[src/rtl/rng_pkg.sv]
// rtl/rng_pkg.sv - shared types and constants for the rng_collector block
//
// Purpose:
//   Collector FSM state type, discard counter width, default parameter values
//   and a counter-width helper used by rng_collector.
// Ports: none (package).

package rng_pkg;

  typedef enum logic [1:0] {
    IDLE   = 2'd0,
    PAIR_A = 2'd1,
    PAIR_B = 2'd2,
    HOLD   = 2'd3
  } rng_state_t;

  localparam int DISCARD_W      = 16;
  localparam int REP_W          = 16;
  localparam int DEF_WORD_W     = 8;
  localparam int DEF_SAMPLE_DIV = 4;
  localparam int DEF_REP_LIMIT  = 32;

  // Width of a counter holding 0..max_val, never narrower than one bit.
  function automatic int cnt_width(input int max_val);
    return (max_val <= 1) ? 1 : $clog2(max_val + 1);
  endfunction

endpackage

[src/rtl/rng_bit_sync.sv]
// rtl/rng_bit_sync.sv - two-flop synchroniser for the asynchronous raw entropy bit
//
// Purpose:
//   Brings a free-running single bit into the clk_i domain with a 2-cycle latency.
// Ports:
//   clk_i  in   destination clock
//   rst_i  in   asynchronous active-high reset, clears both stages to 0
//   d_i    in   asynchronous input bit
//   q_o    out  synchronised bit

module rng_bit_sync (
  input  logic clk_i,
  input  logic rst_i,
  input  logic d_i,
  output logic q_o
);

  logic meta_q;
  logic sync_q;

  always_ff @(posedge clk_i or posedge rst_i) begin
    if (rst_i) begin
      meta_q <= 1'b0;
      sync_q <= 1'b0;
    end else begin
      meta_q <= d_i;
      sync_q <= meta_q;
    end
  end

  assign q_o = sync_q;

endmodule

[src/rtl/rng_collector.sv]
// rtl/rng_collector.sv - ring-oscillator entropy collector with von Neumann extraction
//
// Purpose:
//   Resynchronises raw_bit, samples it once every SAMPLE_DIV enabled cycles,
//   removes bias with a von Neumann pair extractor, packs accepted bits MSB-first
//   into WORD_W-bit words and offers them over a valid/ready handshake. A
//   repetition-count health test latches a sticky failure flag.
// Ports:
//   clk_5M       in   sole clock
//   reset        in   asynchronous active-high reset
//   enable       in   collection enable
//   raw_bit      in   asynchronous raw entropy bit
//   word_out     out  assembled word, stable while word_valid=1
//   word_valid   out  word available
//   word_ready   in   consumer accepts word when word_valid & word_ready
//   health_fail  out  sticky repetition-test failure
//   discard_cnt  out  saturating count of rejected equal pairs

module rng_collector
  import rng_pkg::*;
#(
  parameter int WORD_W     = DEF_WORD_W,
  parameter int SAMPLE_DIV = DEF_SAMPLE_DIV,
  parameter int REP_LIMIT  = DEF_REP_LIMIT
) (
  input  logic                 clk_5M,
  input  logic                 reset,
  input  logic                 enable,
  input  logic                 raw_bit,
  output logic [WORD_W-1:0]    word_out,
  output logic                 word_valid,
  input  logic                 word_ready,
  output logic                 health_fail,
  output logic [DISCARD_W-1:0] discard_cnt
);

  localparam int DIV_W = cnt_width(SAMPLE_DIV - 1);
  localparam int BIT_W = cnt_width(WORD_W);

  logic             raw_s;
  logic             tick;
  logic [DIV_W-1:0] div_q;
  logic [REP_W-1:0] rep_q;
  logic [REP_W-1:0] rep_d;
  logic             prev_q;
  logic             a_q;
  logic [BIT_W-1:0] bit_cnt_q;
  rng_state_t       state_q;

  rng_bit_sync u_sync (
    .clk_i (clk_5M),
    .rst_i (reset),
    .d_i   (raw_bit),
    .q_o   (raw_s)
  );

  // Sample tick divider; parked at 0 while disabled so the first tick after
  // enabling always lands SAMPLE_DIV cycles later.
  assign tick = enable && (div_q == DIV_W'(SAMPLE_DIV - 1));

  always_ff @(posedge clk_5M or posedge reset) begin
    if (reset) begin
      div_q <= '0;
    end else if (!enable || tick) begin
      div_q <= '0;
    end else begin
      div_q <= div_q + DIV_W'(1);
    end
  end

  // Repetition count: rep_q==0 marks "no sample seen since IDLE", so the first
  // tick always restarts the run at 1.
  always_comb begin
    rep_d = REP_W'(1);
    if (rep_q != '0 && raw_s == prev_q) begin
      rep_d = (rep_q == '1) ? rep_q : rep_q + REP_W'(1);
    end
  end

  always_ff @(posedge clk_5M or posedge reset) begin
    if (reset) begin
      rep_q       <= '0;
      prev_q      <= 1'b0;
      health_fail <= 1'b0;
    end else if (state_q == IDLE) begin
      rep_q <= '0;
    end else if (tick) begin
      rep_q  <= rep_d;
      prev_q <= raw_s;
      if (rep_d == REP_W'(REP_LIMIT)) begin
        health_fail <= 1'b1;
      end
    end
  end

  // Collector FSM. health_fail is the registered flag, so a handshake or pair
  // completing on the same edge the failure latches still takes effect.
  always_ff @(posedge clk_5M or posedge reset) begin
    if (reset) begin
      state_q     <= IDLE;
      a_q         <= 1'b0;
      bit_cnt_q   <= '0;
      word_out    <= '0;
      word_valid  <= 1'b0;
      discard_cnt <= '0;
    end else if (health_fail) begin
      state_q    <= IDLE;
      word_valid <= 1'b0;
      bit_cnt_q  <= '0;
    end else begin
      case (state_q)
        IDLE: begin
          word_valid <= 1'b0;
          bit_cnt_q  <= '0;
          if (enable) begin
            state_q <= PAIR_A;
          end
        end

        PAIR_A: begin
          if (!enable) begin
            state_q   <= IDLE;
            bit_cnt_q <= '0;
          end else if (tick) begin
            a_q     <= raw_s;
            state_q <= PAIR_B;
          end
        end

        PAIR_B: begin
          if (!enable) begin
            state_q   <= IDLE;
            bit_cnt_q <= '0;
          end else if (tick) begin
            if (a_q != raw_s) begin
              // Keep the first bit of a 01/10 pair, shifting in MSB-first.
              word_out <= {word_out[WORD_W-2:0], a_q};
              if (bit_cnt_q == BIT_W'(WORD_W - 1)) begin
                bit_cnt_q  <= BIT_W'(WORD_W);
                word_valid <= 1'b1;
                state_q    <= HOLD;
              end else begin
                bit_cnt_q <= bit_cnt_q + BIT_W'(1);
                state_q   <= PAIR_A;
              end
            end else begin
              if (discard_cnt != '1) begin
                discard_cnt <= discard_cnt + DISCARD_W'(1);
              end
              state_q <= PAIR_A;
            end
          end
        end

        HOLD: begin
          // The word waits for the consumer even if enable drops meanwhile.
          if (word_ready) begin
            word_valid <= 1'b0;
            bit_cnt_q  <= '0;
            state_q    <= enable ? PAIR_A : IDLE;
          end
        end

        default: begin
          state_q <= IDLE;
        end
      endcase
    end
  end

endmodule

[config.mk]
export PLATFORM = asap7
export DESIGN_NAME = rng_collector
export DESIGN_NICKNAME = d
export VERILOG_FILES = /design/src/rtl/rng_pkg.sv /design/src/rtl/rng_bit_sync.sv /design/src/rtl/rng_collector.sv
export SDC_FILE = /design/constraint.sdc
export NUM_CORES = 1
export LEC_CHECK = 0
export CAP_MARGIN = 10
export CORE_ASPECT_RATIO = 0.6
export CORE_MARGIN = 1
export CORE_UTILIZATION = 30
export CORNER = TC
export CTS_CLUSTER_SIZE = 25
export DETAILED_ROUTE_END_ITERATION = 10
export DONT_BUFFER_PORTS = 1
export SLEW_MARGIN = 20
export SYNTH_ARGS = -nofsm -noshare
export SYNTH_HDL_FRONTEND = slang
export SYNTH_SLANG_ARGS = --single-unit
[constraint.sdc]
# times in ps, capacitances in fF
create_clock -name clk_5M -period 910 [get_ports clk_5M]
set_clock_uncertainty 20 [all_clocks]
set_input_delay 91 -clock clk_5M [delete_from_list [all_inputs] [get_ports clk_5M]]
set_output_delay 91 -clock clk_5M [all_outputs]
set_load 1 [all_outputs]
### After elaboration in Yosys (flattened, before gate mapping)

Index checks and enable logic that the tools add are counted.

| storage, ports and cells | value |
|---|---|
| input bits | 5 |
| logic and storage cells | 86 |
| flip-flop bits (word level) | 54 |

| cells by class | value |
|---|---|
| eq/ne operators | 20 |
| bitwise gates (word level) | 3 |
| reductions and logical operators | 16 |
| multiplexer cells | 31 |
| add/sub/neg operators | 4 |

Operators with widths:

| cell | count |
|---|---|
| two-way mux 16 bit | 4 |
| adder 16 x 1 -> 16 bit, second input constant | 2 |
| two-way mux 4 bit | 7 |
| != test 3 bit, second input constant | 7 |
| two-way mux 2 bit | 10 |
| equality test 16 bit, second input constant | 1 |
| equality test 16 x 6 -> 1 bit, second input constant | 1 |
| != test 16 bit, second input constant | 1 |
| case mux 4 bit (4 select lines) | 1 |
| nonzero test 16 bit | 1 |
| != test 4 bit, second input constant | 3 |
| AND reduction 4 bit | 3 |
| AND reduction 6 bit | 2 |
| case mux 2 bit (4 select lines) | 1 |
| two-way mux 1 bit | 7 |
| equality test 2 bit, second input constant | 3 |
| AND reduction 5 bit | 1 |
| adder 4 x 1 -> 4 bit, second input constant | 1 |
| equality test 4 x 3 -> 1 bit, second input constant | 1 |
| nonzero test 4 bit | 1 |
| NOT 1 bit | 3 |
| case mux 1 bit (3 select lines) | 1 |
| AND reduction 3 bit | 1 |
| adder 2 x 1 -> 2 bit, second input constant | 1 |
| other kinds (9) | 10 |

### Logic depth before layout (Yosys ltp)

Gate-level depths: netlist of the first run.

| logic depth | value |
|---|---|
| depth after elaboration | 7 |
| depth in mapped cells | 8 |
| gate-level depth less buffers | 6 |

### By module

A second synthesis of the first run with hierarchy kept.

| second synthesis, totals | value |
|---|---|
| cell total of the unflattened synthesis | 335 |
| area, all modules | 46.539 um2 |

By module, submodules not included:

| module | seq. area each (um2) | times used | cells each | area an instance (um2) |
|---|---|---|---|---|
| rng_collector | 19.712 | 1 | 329 | 45.519 |
| rng_bit_sync | 0.758 | 1 | 6 | 1.021 |

### Least setup slack after synthesis of the first run

No wires, ideal clock.

| path | value |
|---|---|
| path type | register to register |
| start | register rep_q[4] |
| end | register health_fail |
| arrival | 339.0 ps |
| stages on the path, launching flop included | 9 |
| setup time | 7.8 ps |
| path slack | 543.2 ps |
| path through | DFFASRHQNx1 > OR5x1 > BUFx3 > OR4x1 > BUFx6f > OA211x2 > OR3x1 > OA211x2 > AO31x2 |

| between the ends | value |
|---|---|
| longest elaborated chain between the ends | 5 |

Ends and longest elaborated chain:

| what | line | source |
|---|---|---|
| start, declared | rng_collector.sv:43 | `logic [REP_W-1:0] rep_q;` |
| start signal, assigned | rng_collector.sv:88 | `rep_q <= rep_d;` |
| adder 16 x 1 -> 16 bit (tied with other cells) | rng_collector.sv:76 | `rep_d = (rep_q == '1) ? rep_q : rep_q + REP_W'(1);` |
| two-way mux 16 bit / logical AND 1 bit (equally long branches) | rng_collector.sv:76, rng_collector.sv:75 |  |
| two-way mux 16 bit (*) | rng_collector.sv:75 | `if (rep_q != '0 && raw_s == prev_q) begin` |
| equality test 16 x 6 -> 1 bit (*) | rng_collector.sv:90 | `if (rep_d == REP_W'(REP_LIMIT)) begin` |
| AND reduction 3 bit (no line) (*) | - |  |
| end signal, assigned | rng_collector.sv:84 | `health_fail <= 1'b0;` |
| end signal, assigned | rng_collector.sv:91 | `health_fail <= 1'b1;` |
| end, declared | rng_collector.sv:33 | `output logic health_fail,` |

Mark *: on every way between the ends. The rest lies on a longest branch, timed or not.
A chain may end at the register's enable or synchronous reset.

### Final worst setup path of the first run

Same ends and word-level chain as after synthesis.

==> flow_metrics.py, run 1 <==
metrics = {
    "worst_setup_path": {
        "cp_data_arrival_time_ps": 432,
        "critical_path_class": "register to register",
        "timing.critical_path.from_type": "register",
        "most_prevalent_standard_cell_on_the_critical_path": "OA211x2_ASAP7_75t_R",
        "max_stage_delay_ps": 79,
        "crit_fanout": 8,
        "crit_path_cell_trace": "OR5x1 -> OR4x1 -> OA211x2 -> OR3x1 -> OA211x2 -> AO31x2",
        "library_cell_contributing_the_largest_single_delay_on_the_critical_path": "OR5x1_ASAP7_75t_R",
        "critical_path.endpoint_type": "register",
        "crit_required_ps": 945,
        "timing.reg2reg.worst_path_depth": 6,
    },
    "placed_design": {
        "place_worst_setup_slack_ps": 521,
        "gp_congestion": 0.555,
        "place.port_buffers": 0,
        "dpl.cell_count": 430,
        "dp_hpwl_um": 625,
    },
    "route": {
        "count_of_vias_placed_by_the_detailed_router": 3070,
        "ant_nets": 0,
        "drcViolationCount": 0,
        "detail_route.vias_per_cell": 7.01,
        "dr.first_iter.drc_count": 98,
        "drtPass1Iterations": 4,
        "route.final.wire_length_um": 851,
        "routed_wire_length_per_instance_um": 1.94,
    },
    "global_route": {
        "grt_util_m3_pct": 7.97,
        "grt_util_all_layers_pct": 5.05,
        "global_route.usage.m2_pct": 14.1,
        "grt_pass1_wl_um": 1370,
        "use_m4_pct": 2.25,
        "grt_start_max_net_pins": 55,
        "grt_most_used_layer": "M2",
        "first_global_vias": 2724,
        "globalRouteOverflowTotal": 0,
    },
    "yosys": {
        "postSynthCellCount": 321,
        "synth.distinct_cells": 30,
        "ys_ff_latch": 54,
        "syn-mean-instance-area_um2": 0.142,
        "synth.yosys.seq_area_share_pct": 44.9,
        "synthesis.yosys.warnings": 1,
        "syn-cell-area_um2": 45.6,
    },
    "die": {
        "io_pins": 31,
        "core.rowCount": 35,
        "dieWidth_um": 17.9,
        "design.core.area_um2": 150,
        "dieArea_um2": 207,
        "die_height_um": 11.6,
        "initial_utilization_pct": 30.4,
    },
    "job": {
        "timing.max_cap.violations": 0,
    },
    "final_layout": {
        "final-seq-area_um2": 20.5,
        "area_delta_synth_final_pct": 8.82,
        "share_of_cells_above_drive_strength_1_pct": 20.9,
        "layout.core_utilization_pct": 33.1,
        "instances_no_fill": 438,
        "finish.net_count": 373,
        "multi_input_area_um2": 22.0,
        "layout.filler_cells": 704,
        "most_used_cells_in_the_layout_excluding_fill_and_tap_cells": "DFFASRHQNx1_ASAP7_75t_R, TIEHIx1_ASAP7_75t_R, INVx1_ASAP7_75t_R",
        "diodes": 0,
    },
    "sta": {
        "number_of_endpoints_with_negative_hold_slack_in_the_final_report": 0,
        "rsz0062_at_grt": "false",
        "timing.final.crit_period_ps": 397,
        "max_clock_freq_ghz": 2.52,
        "final-setup-viol-count": 0,
        "tightestPinTransition_ps": 181,
        "final.period_utilization_pct": 43.6,
        "relSlewSlack_pct": 43.3,
        "final_critical_path_setup_slack_ps": 513,
        "setup_tns_ps": 0,
        "final_max_slew_viol_count": 0,
    },
    "cts": {
        "cts.htree.levels": 2,
        "cts_hold_repair.buffers": 1,
        "clk_latency_ps": 60,
        "max-clock-path-buffers": 2,
        "cts_inserted_buffers": 5,
        "post_cts_resized": 0,
        "tritoncts": "built",
        "clock-root-buffer": "BUFx4_ASAP7_75t_R",
        "clkSlewWorstSetupHoldPaths_ps": 30,
        "cts_setup_buffers": 0,
        "clk_sinks": 54,
    },
    "power": {
        "total_leakage_power_nw": 34.3,
        "power_per_cell_area_mw_per_mm2": 3200,
        "irDropWorstVdd_v": 0.00113,
    },
    "min_path": {
        "min_delay_path_depth": 1,
        "hold_path_class": "primary input to register",
    },
    "status": {
        "outcome": "finished clean",
    },
}
## where the power goes
| part | switching, W | internal [W] |
|---|---|---|
| clock | 0.0000220 | 0.0000117 |
| combinational | 0.0000317 | 0.0000252 |
| sequential | 0.00000670 | 0.0000618 |
| total | 0.0000604 | 0.0000987 |
## registers in the layout, summed over array words and instances (netlist names)
| signal | count |
|---|---|
| health_fail | 1 |
| word_out | 8 |
| u_sync.q_o | 1 |
| a_q | 1 |
| prev_q | 1 |
| bit_cnt_q | 4 |
| state_q | 2 |
| rep_q | 16 |
| discard_cnt | 16 |
| word_valid | 1 |
| div_q | 2 |
| u_sync.meta_q | 1 |
## metrics by stage
stage | hold WS [ps] | total power, W | cell area, um2
floorplan | 26.6 | 0.000123 | 47.9
global placement | 28.6 | 0.000127 | 48.9
detailed placement | 28.7 | 0.000127 | 48.9
CTS | 6.85 | 0.000161 | 49.6
global route | 4.70 | 0.000166 | 49.6
finish | 7.82 | 0.000159 | 49.6
## worst paths after layout
check / slack [ps] / endpoint / start
setup / recovery: 513 / health_fail / rep_q[4]
hold / removal: 8 / u_sync.meta_q / raw_bit
setup reg to reg: 513 / health_fail / rep_q[4]
hold reg to reg: 27 / u_sync.q_o / u_sync.meta_q
max in group asynchronous: 787 / state_q[1] / reset
min in group asynchronous: 38 / rep_q[15] / reset
## critical path, delay by kind of cell, from the launching register on
kind	cells	cell delay (ps)
and+or+nand+nor	3	182
DFF	1	78
AOI/OAI and AO/OA	3	110
## routing by layer
layer | routed length [um] | part of all wire, % | vias up
M1 | - | - | 1136
M2 | 413 | 49 | 1756
M3 | 337 | 40 | 160
M4 | 83 | 9.8 | 18
M5 | 16 | 1.9 | 0
M6 | 0 | 0 | 0
M7 | 0 | 0 | -
## cell type report
| cell class | instances | share of cell area (%) |
|---|---|---|
| clock buffers | 6 | 1.17 |
| clock inverters | 1 | 0.176 |
| well taps | 70 | 4.11 |
| inverters | 43 | 3.82 |
| repair buffers | 2 | 0.323 |
| multi-input cells | 208 | 44.4 |
| flip-flops and latches | 54 | 41.2 |
| tie cells | 54 | 4.76 |
## cells in the mapped netlist
master / count / area (um2)
AO31x2_ASAP7_75t_R: 1 / 0.233
BUFx2_ASAP7_75t_R: 13 / 0.948
AOI22x1_ASAP7_75t_R: 1 / 0.146
NAND2x1_ASAP7_75t_R: 10 / 0.875
OR3x1_ASAP7_75t_R: 28 / 2.45
OR5x1_ASAP7_75t_R: 2 / 0.233
AO32x1_ASAP7_75t_R: 5 / 0.583
AND2x2_ASAP7_75t_R: 11 / 0.962
OR4x1_ASAP7_75t_R: 9 / 0.919
NOR3x1_ASAP7_75t_R: 2 / 0.321
NOR2x1_ASAP7_75t_R: 18 / 1.57
AND3x1_ASAP7_75t_R: 8 / 0.700
BUFx3_ASAP7_75t_R: 1 / 0.0875
OAI22x1_ASAP7_75t_R: 8 / 1.17
AND4x1_ASAP7_75t_R: 4 / 0.408
XOR2x2_ASAP7_75t_R: 2 / 0.321
BUFx6f_ASAP7_75t_R: 1 / 0.146
AO21x1_ASAP7_75t_R: 17 / 1.49
AND5x1_ASAP7_75t_R: 4 / 0.467
AOI21x1_ASAP7_75t_R: 10 / 1.17
TIEHIx1_ASAP7_75t_R: 1 / 0.0437
DFFASRHQNx1_ASAP7_75t_R: 54 / 20.5
OAI21x1_ASAP7_75t_R: 13 / 1.52
XNOR2x2_ASAP7_75t_R: 14 / 2.25
OR2x2_ASAP7_75t_R: 13 / 1.14
OA21x2_ASAP7_75t_R: 21 / 2.14
INVx1_ASAP7_75t_R: 43 / 1.88
AO221x1_ASAP7_75t_R: 2 / 0.292
AO211x2_ASAP7_75t_R: 1 / 0.233
OA211x2_ASAP7_75t_R: 4 / 0.467
## cell families after synthesis
kind of cell	synth area share, %
buffers and inverters	6.71
DFF	44.9
xor gates and xnor gates	5.62
other	0.0959
AOI/OAI and AO/OA	20.7
and+or+nand+nor	22.0
Power figures use the tool's default switching activity.
==> run 2, diff against run 1 <==
==> constraint.sdc (replaced) <==
# times in ps, capacitances in fF
create_clock -name clk_5M -period 320 [get_ports clk_5M]
set_clock_uncertainty 20 [all_clocks]
set_input_delay 32 -clock clk_5M [delete_from_list [all_inputs] [get_ports clk_5M]]
set_output_delay 32 -clock clk_5M [all_outputs]
set_load 1 [all_outputs]
==> run 2 against run 1 <==
Compared with the run above: largest cell class unchanged; worst hold slack worse by 0.67 ps; non-clock buffer count is 80 higher; the run now ends with setup timing unresolved; combinational power grew to 3.5 times the previous value; global-route usage is 0.57 points higher; sequential cell count stayed put; sequential share of layout area is 5.5 points lower; via count is 13% higher; die area stayed put; final cell count is 18% higher; critical endpoint unchanged; fmax is 22% higher; critical path type unchanged.
==> flow_metrics.py, run 2 (synthesis results as in run 1) <==
metrics = {
    "final_layout": {
        "share_of_cells_above_drive_strength_1_pct": 35.4,
        "stdcell_area_um2": 57.3,
        "diodes": 0,
        "finish.net_count": 453,
        "multi_input_area_um2": 22.1,
        "final-seq-area_um2": 20.5,
        "reg.largest.list": "discard_cnt x16, rep_q x16, word_out x8",
        "area_delta_synth_final_pct": 25.5,
        "layout.filler_cells": 705,
        "most_used_cells_in_the_layout_excluding_fill_and_tap_cells": "BUFx3_ASAP7_75t_R, DFFASRHQNx1_ASAP7_75t_R, TIEHIx1_ASAP7_75t_R",
        "leading_cell_type_in_the_layout_fill_and_taps_excluded": "BUFx3_ASAP7_75t_R",
    },
    "worst_setup_path": {
        "critical_path_class": "register to register",
        "cp.buffers_inverters": 1,
        "rrSetupSlack_ps": -5,
        "most_prevalent_standard_cell_on_the_critical_path": "OR4x1_ASAP7_75t_R",
        "critical_path.endpoint_type": "register",
        "critical_path.endpoint": "health_fail",
        "reg2reg_to": "health_fail",
        "crit_path_cell_trace": "OR5x1 -> BUFx3 -> OR4x1 -> AO32x1 -> AND5x1 -> OR4x1 -> AO31x2",
        "worst-path-stages": 7,
        "timing.reg2reg.worst_path_depth": 7,
        "timing.critical_path.from_type": "register",
        "crit_required_ps": 359,
        "max_stage_delay_ps": 65,
        "crit_fanout": 5,
        "worstReg2RegStart": "rep_q[2]",
        "library_cell_contributing_the_largest_single_delay_on_the_critical_path": "DFFASRHQNx1_ASAP7_75t_R",
        "startpoint": "rep_q[2]",
        "critical-path-top-delay-family": "simple AND/OR/NAND/NOR gates",
        "cp_data_arrival_time_ps": 364,
    },
    "global_route": {
        "grt_util_all_layers_pct": 5.62,
        "grt_start_max_net_pins": 28,
        "grt_pass1_wl_um": 1520,
        "first_global_vias": 3029,
        "globalRouteOverflowTotal": 0,
    },
    "route": {
        "m4RoutedLength_um": 105,
        "count_of_vias_placed_by_the_detailed_router": 3464,
        "dr.first_iter.drc_count": 52,
        "m3RoutedLength_um": 386,
        "routedLengthm2_um": 440,
        "drcViolationCount": 0,
        "route.final.wire_length_um": 947,
        "detail_route.vias_per_cell": 6.67,
        "routed_wire_length_per_instance_um": 1.82,
        "drtPass1Iterations": 4,
        "ant_nets": 0,
    },
    "cts": {
        "clk_latency_ps": 61,
        "cts_inserted_buffers": 5,
        "tritoncts": "built",
        "clock-root-buffer": "BUFx4_ASAP7_75t_R",
        "clkSlewWorstSetupHoldPaths_ps": 33,
        "clk_sinks": 54,
        "cts.htree.levels": 2,
        "max-clock-path-buffers": 2,
    },
    "placed_design": {
        "gp_congestion": 0.531,
        "place.port_buffers": 0,
        "post_place_instance_area_um2": 54.0,
        "dp_hpwl_um": 716,
    },
    "power": {
        "power_per_cell_area_mw_per_mm2": 8600,
        "pwr-share-seq_pct": 38.5,
        "p_int_w": 0.000304,
        "p_clk_share_pct": 21.3,
        "total_leakage_power_nw": 49.5,
        "power_switching_w": 0.000189,
        "irDropWorstVdd_v": 0.00419,
        "p_comb_share_pct": 40.2,
        "netSwitchingFraction_pct": 38.3,
    },
    "die": {
        "dieArea_um2": 207,
        "die_height_um": 11.6,
        "core.rowCount": 35,
        "design.core.area_um2": 150,
        "initial_utilization_pct": 30.4,
        "io_pins": 31,
        "dieWidth_um": 17.9,
    },
    "sta": {
        "final_max_slew_viol_count": 0,
        "final-setup-viol-count": 1,
        "final_critical_path_setup_slack_ps": -4.73,
        "relSlewSlack_pct": 62.6,
        "timing.final.crit_period_ps": 325,
        "setup_tns_ps": -4.73,
        "max_clock_freq_ghz": 3.08,
        "final.period_utilization_pct": 101,
        "number_of_endpoints_with_negative_hold_slack_in_the_final_report": 0,
        "rsz0062_at_grt": "true",
        "tightestPinTransition_ps": 120,
    },
    "status": {
        "failing_checks": "setup timing",
        "outcome": "complete, but fails checks",
    },
    "min_path": {
        "holdCritStartpoint": "word_ready",
        "min_delay_path_depth": 4,
        "hold_path_class": "primary input to register",
    },
    "job": {
        "timing.max_cap.violations": 0,
    },
}
## run 2: cell type report
class                   instances  share of cell area [%]
clock buffers                   5                   0.891
inverters                      43                    3.31
clock inverters                 3                   0.866
multi-input cells             208                    38.7
flip-flops and latches         54                    35.7
repair buffers                 82                    12.8
well taps                      70                    3.56
tie cells                      54                    4.12
## run 2: how the worst min path moves through the flow
| stage | slack [ps] | endpoint |
|---|---|---|
| 2_1_floorplan | 2 | u_sync.meta_q |
| 3_3_place_gp | 2 | u_sync.meta_q |
| 3_5_place_dp | 2 | u_sync.meta_q |
| 4_1_cts | 6 | rep_q[11] |
| 5_1_grt | 8 | state_q[0] |
| 6_report | 7 | state_q[0] |
## run 2: metrics by stage
stage / power [W] / hold WS (ps) / worst slack, ps / util (%) / std cells
after global placement: 0.000383 / 1.70 / -3.87 / 36.0 / 484
final: 0.000493 / 7.15 / -4.73 / 38.2 / 519
after detailed placement: 0.000385 / 1.70 / -6.33 / 36.0 / 484
after global routing: 0.000511 / 7.53 / -11.3 / 38.2 / 519
after floorplan: 0.000349 / 1.62 / -42.2 / - / 374
after CTS: 0.000492 / 5.64 / -3.80 / 37.5 / 510
## run 2: what timing repair did
action / CTS / global route
gates resized for setup: 0 / 4
pin swaps: 4 / 7
setup buffers: 2 / 9
hold buffers: 16 / 0
endpoints found under the setup margin: 1 / 21
endpoints found under the hold margin: 40 / 0
## run 2: power by group through the flow
stage / Sequential (W) / Clock (W) / Combinational [W]
2_1_floorplan: 0.000198 / 0 / 0.000151
3_3_place_gp: 0.000195 / 0 / 0.000188
3_5_place_dp: 0.000195 / 0 / 0.000190
4_1_cts: 0.000190 / 0.000107 / 0.000195
5_1_grt: 0.000191 / 0.000112 / 0.000208
6_report: 0.000190 / 0.000105 / 0.000198
## run 2: layer usage
layer	share of wire, %	track usage [%]
M6	0	0
M5	1.5	0.853
M4	11	2.09
M3	41	9.30
M7	0	0
M2	46	15.5
## run 2: worst reg2reg max path: cells and delay by family, from the launching register on
family                 cells  stage delay [ps]
AO/OA/AOI/OAI              2               56
buffers and inverters      1               27
AND/OR/NAND/NOR            4              154
flip-flops                 1               65
==> run 3, diff against run 2 <==
--- a/config.mk
+++ b/config.mk
@@ -10,7 +10,7 @@
 export CORE_MARGIN = 1
 export CORE_UTILIZATION = 30
 export CORNER = TC
-export CTS_CLUSTER_SIZE = 25
+export CTS_CLUSTER_SIZE = 16
 export DETAILED_ROUTE_END_ITERATION = 10
 export DONT_BUFFER_PORTS = 1
 export SLEW_MARGIN = 20
--- a/constraint.sdc
+++ b/constraint.sdc
@@ -3,4 +3,4 @@
 set_clock_uncertainty 20 [all_clocks]
 set_input_delay 32 -clock clk_5M [delete_from_list [all_inputs] [get_ports clk_5M]]
 set_output_delay 32 -clock clk_5M [all_outputs]
-set_load 1 [all_outputs]
+set_load 2 [all_outputs]
==> run 3 against run 2 <==
Compared with the run above: the flow still finishes with violations (setup timing); sequential share of layout area increased by 0.091 points; clock-buffer cell count rose by 1; critical endpoint unchanged; sequential cell count unchanged; cell area fell by 0.25%; highest routed layer unchanged; largest cell class unchanged; worst setup slack improved by 2.3 ps; critical path depth up 1; register-to-register slack improved by 2 ps; die area unchanged; core utilization fell by 0.097 points; non-clock buffer count stayed put; first-iteration DRC count rose by 73%.
==> flow_metrics.py, run 3 (synthesis results as in run 1) <==
metrics = {
    "status": {
        "outcome": "complete, but fails checks",
        "failing_checks": "setup timing",
    },
    "die": {
        "design.core.area_um2": 150,
        "io_pins": 31,
        "dieWidth_um": 17.9,
        "initial_utilization_pct": 30.4,
        "core.rowCount": 35,
        "dieArea_um2": 207,
        "die_height_um": 11.6,
    },
    "worst_setup_path": {
        "critical_path_class": "register to register",
        "critical_path.endpoint": "health_fail",
        "reg2reg_to": "health_fail",
        "critical_path.endpoint_type": "register",
        "startpoint": "rep_q[3]",
        "crit_required_ps": 344,
        "worstReg2RegStart": "rep_q[3]",
        "rrSetupSlack_ps": -2,
        "crit_fanout": 5,
        "timing.reg2reg.worst_path_depth": 8,
        "timing.critical_path.from_type": "register",
        "cp_data_arrival_time_ps": 347,
    },
    "cts": {
        "clock-root-buffer": "BUFx4_ASAP7_75t_R",
        "tritoncts": "built",
        "clkSlewWorstSetupHoldPaths_ps": 32,
        "clk_sinks": 54,
        "cts.htree.levels": 2,
        "cts_inserted_buffers": 5,
        "clk_latency_ps": 61,
        "max-clock-path-buffers": 2,
    },
    "route": {
        "ant_nets": 0,
        "routed_wire_length_per_instance_um": 1.86,
        "detail_route.vias_per_cell": 6.55,
        "count_of_vias_placed_by_the_detailed_router": 3397,
        "drtPass1Iterations": 4,
        "dr.first_iter.drc_count": 90,
        "route.final.wire_length_um": 967,
        "drcViolationCount": 0,
    },
    "final_layout": {
        "diodes": 0,
        "reg.largest.list": "discard_cnt x16, rep_q x16, word_out x8",
        "leading_cell_type_in_the_layout_fill_and_taps_excluded": "BUFx3_ASAP7_75t_R",
        "finish.net_count": 453,
        "layout.filler_cells": 701,
        "most_used_cells_in_the_layout_excluding_fill_and_tap_cells": "BUFx3_ASAP7_75t_R, DFFASRHQNx1_ASAP7_75t_R, TIEHIx1_ASAP7_75t_R",
        "share_of_cells_above_drive_strength_1_pct": 35.6,
        "area_delta_synth_final_pct": 25.2,
        "stdcell_area_um2": 57.1,
        "final-seq-area_um2": 20.5,
        "multi_input_area_um2": 22.1,
    },
    "power": {
        "power_switching_w": 0.000191,
        "total_leakage_power_nw": 49.6,
        "netSwitchingFraction_pct": 37.9,
        "pwr-share-seq_pct": 37.6,
        "p_clk_share_pct": 22.5,
        "power_per_cell_area_mw_per_mm2": 8830,
        "irDropWorstVdd_v": 0.00439,
        "p_int_w": 0.000313,
        "p_comb_share_pct": 39.9,
    },
    "placed_design": {
        "dp_hpwl_um": 737,
        "gp_congestion": 0.533,
        "place.port_buffers": 0,
        "post_place_instance_area_um2": 54.1,
    },
    "sta": {
        "max_clock_freq_ghz": 3.10,
        "final_critical_path_setup_slack_ps": -2.43,
        "tightestPinTransition_ps": 137,
        "final-setup-viol-count": 1,
        "relSlewSlack_pct": 57.3,
        "final_max_slew_viol_count": 0,
        "timing.final.crit_period_ps": 322,
        "final.period_utilization_pct": 101,
        "hold_slack_ps": 2.14,
        "rsz0062_at_grt": "true",
        "number_of_endpoints_with_negative_hold_slack_in_the_final_report": 0,
    },
    "global_route": {
        "grt_util_all_layers_pct": 5.73,
        "globalRouteOverflowTotal": 0,
        "grt_start_max_net_pins": 30,
        "first_global_vias": 2993,
        "grt_pass1_wl_um": 1540,
    },
    "job": {
        "timing.max_cap.violations": 0,
    },
    "min_path": {
        "hold_path_class": "primary input to register",
        "min_delay_path_depth": 3,
    },
}
## run 3: power by group through the flow
stage	registers (W)	clock network, W	logic [W]
floorplan	0.000198	0	0.000157
global placement	0.000195	0	0.000194
detailed placement	0.000195	0	0.000197
CTS	0.000190	0.000116	0.000201
global route	0.000192	0.000122	0.000211
finish	0.000190	0.000113	0.000201
## run 3: worst min path at each step
stage            start       endpoint  slack (ps)
4_1_cts         enable    word_out[6]         0.9
5_1_grt         enable    word_out[1]           2
3_3_place_gp   raw_bit  u_sync.meta_q           2
2_1_floorplan  raw_bit  u_sync.meta_q           2
3_5_place_dp   raw_bit  u_sync.meta_q           2
6_report        enable    word_out[6]           2
## run 3: metal layers
layer,part of all wire (%),routed length [um],GRT usage (%),up-vias
M3,41,393,9.21,173
M1,-,-,-,1297
M7,0,0,0,-
M4,11,102,2.22,14
M5,1.8,17,0.992,0
M2,47,455,15.9,1913
M6,0,0,0,0
## run 3: critical path, stage by stage, from the launching register on
cell and delay [ps]:
DFFASRHQNx1_ASAP7_75t_R 66, OR5x1_ASAP7_75t_R 55, OR4x1_ASAP7_75t_R 45, BUFx6f_ASAP7_75t_R 23, BUFx4f_ASAP7_75t_R 19, NOR2x2_ASAP7_75t_R 11, AND3x1_ASAP7_75t_R 25, OR4x1_ASAP7_75t_R 19
AO31x2_ASAP7_75t_R 21
## run 3: layout make-up
cell class                      instances  area share, %
Clock buffer                            6           1.25
Clock inverter                          2          0.332
Inverter                               43           3.32
Multi-Input combinational cell        208           38.7
Sequential cell                        54           35.8
Tap cell                               70           3.57
Tie cell                               54           4.13
Timing Repair Buffer                   82           12.8
## run 3: repair_timing
action,in CTS,in global routing
pin swaps,7,8
gates resized for setup,3,3
setup buffers,3,6
setup endpoints to repair,1,15
hold buffers,15,0
hold endpoints to repair,42,0
## run 3: per-stage QoR
step / setup WS (ps) / std cells / setup TNS, ps / utilization, % / total power [W]
floorplan: -42.2 / 374 / -200 / - / 0.000355
global placement: -5.05 / 487 / -5.05 / 36.1 / 0.000389
detailed placement: -3.68 / 487 / -3.68 / 36.1 / 0.000391
CTS: -2.15 / 513 / -2.15 / 37.6 / 0.000507
global route: -9.19 / 519 / -27.5 / 38.1 / 0.000524
finish: -2.43 / 519 / -2.43 / 38.1 / 0.000504
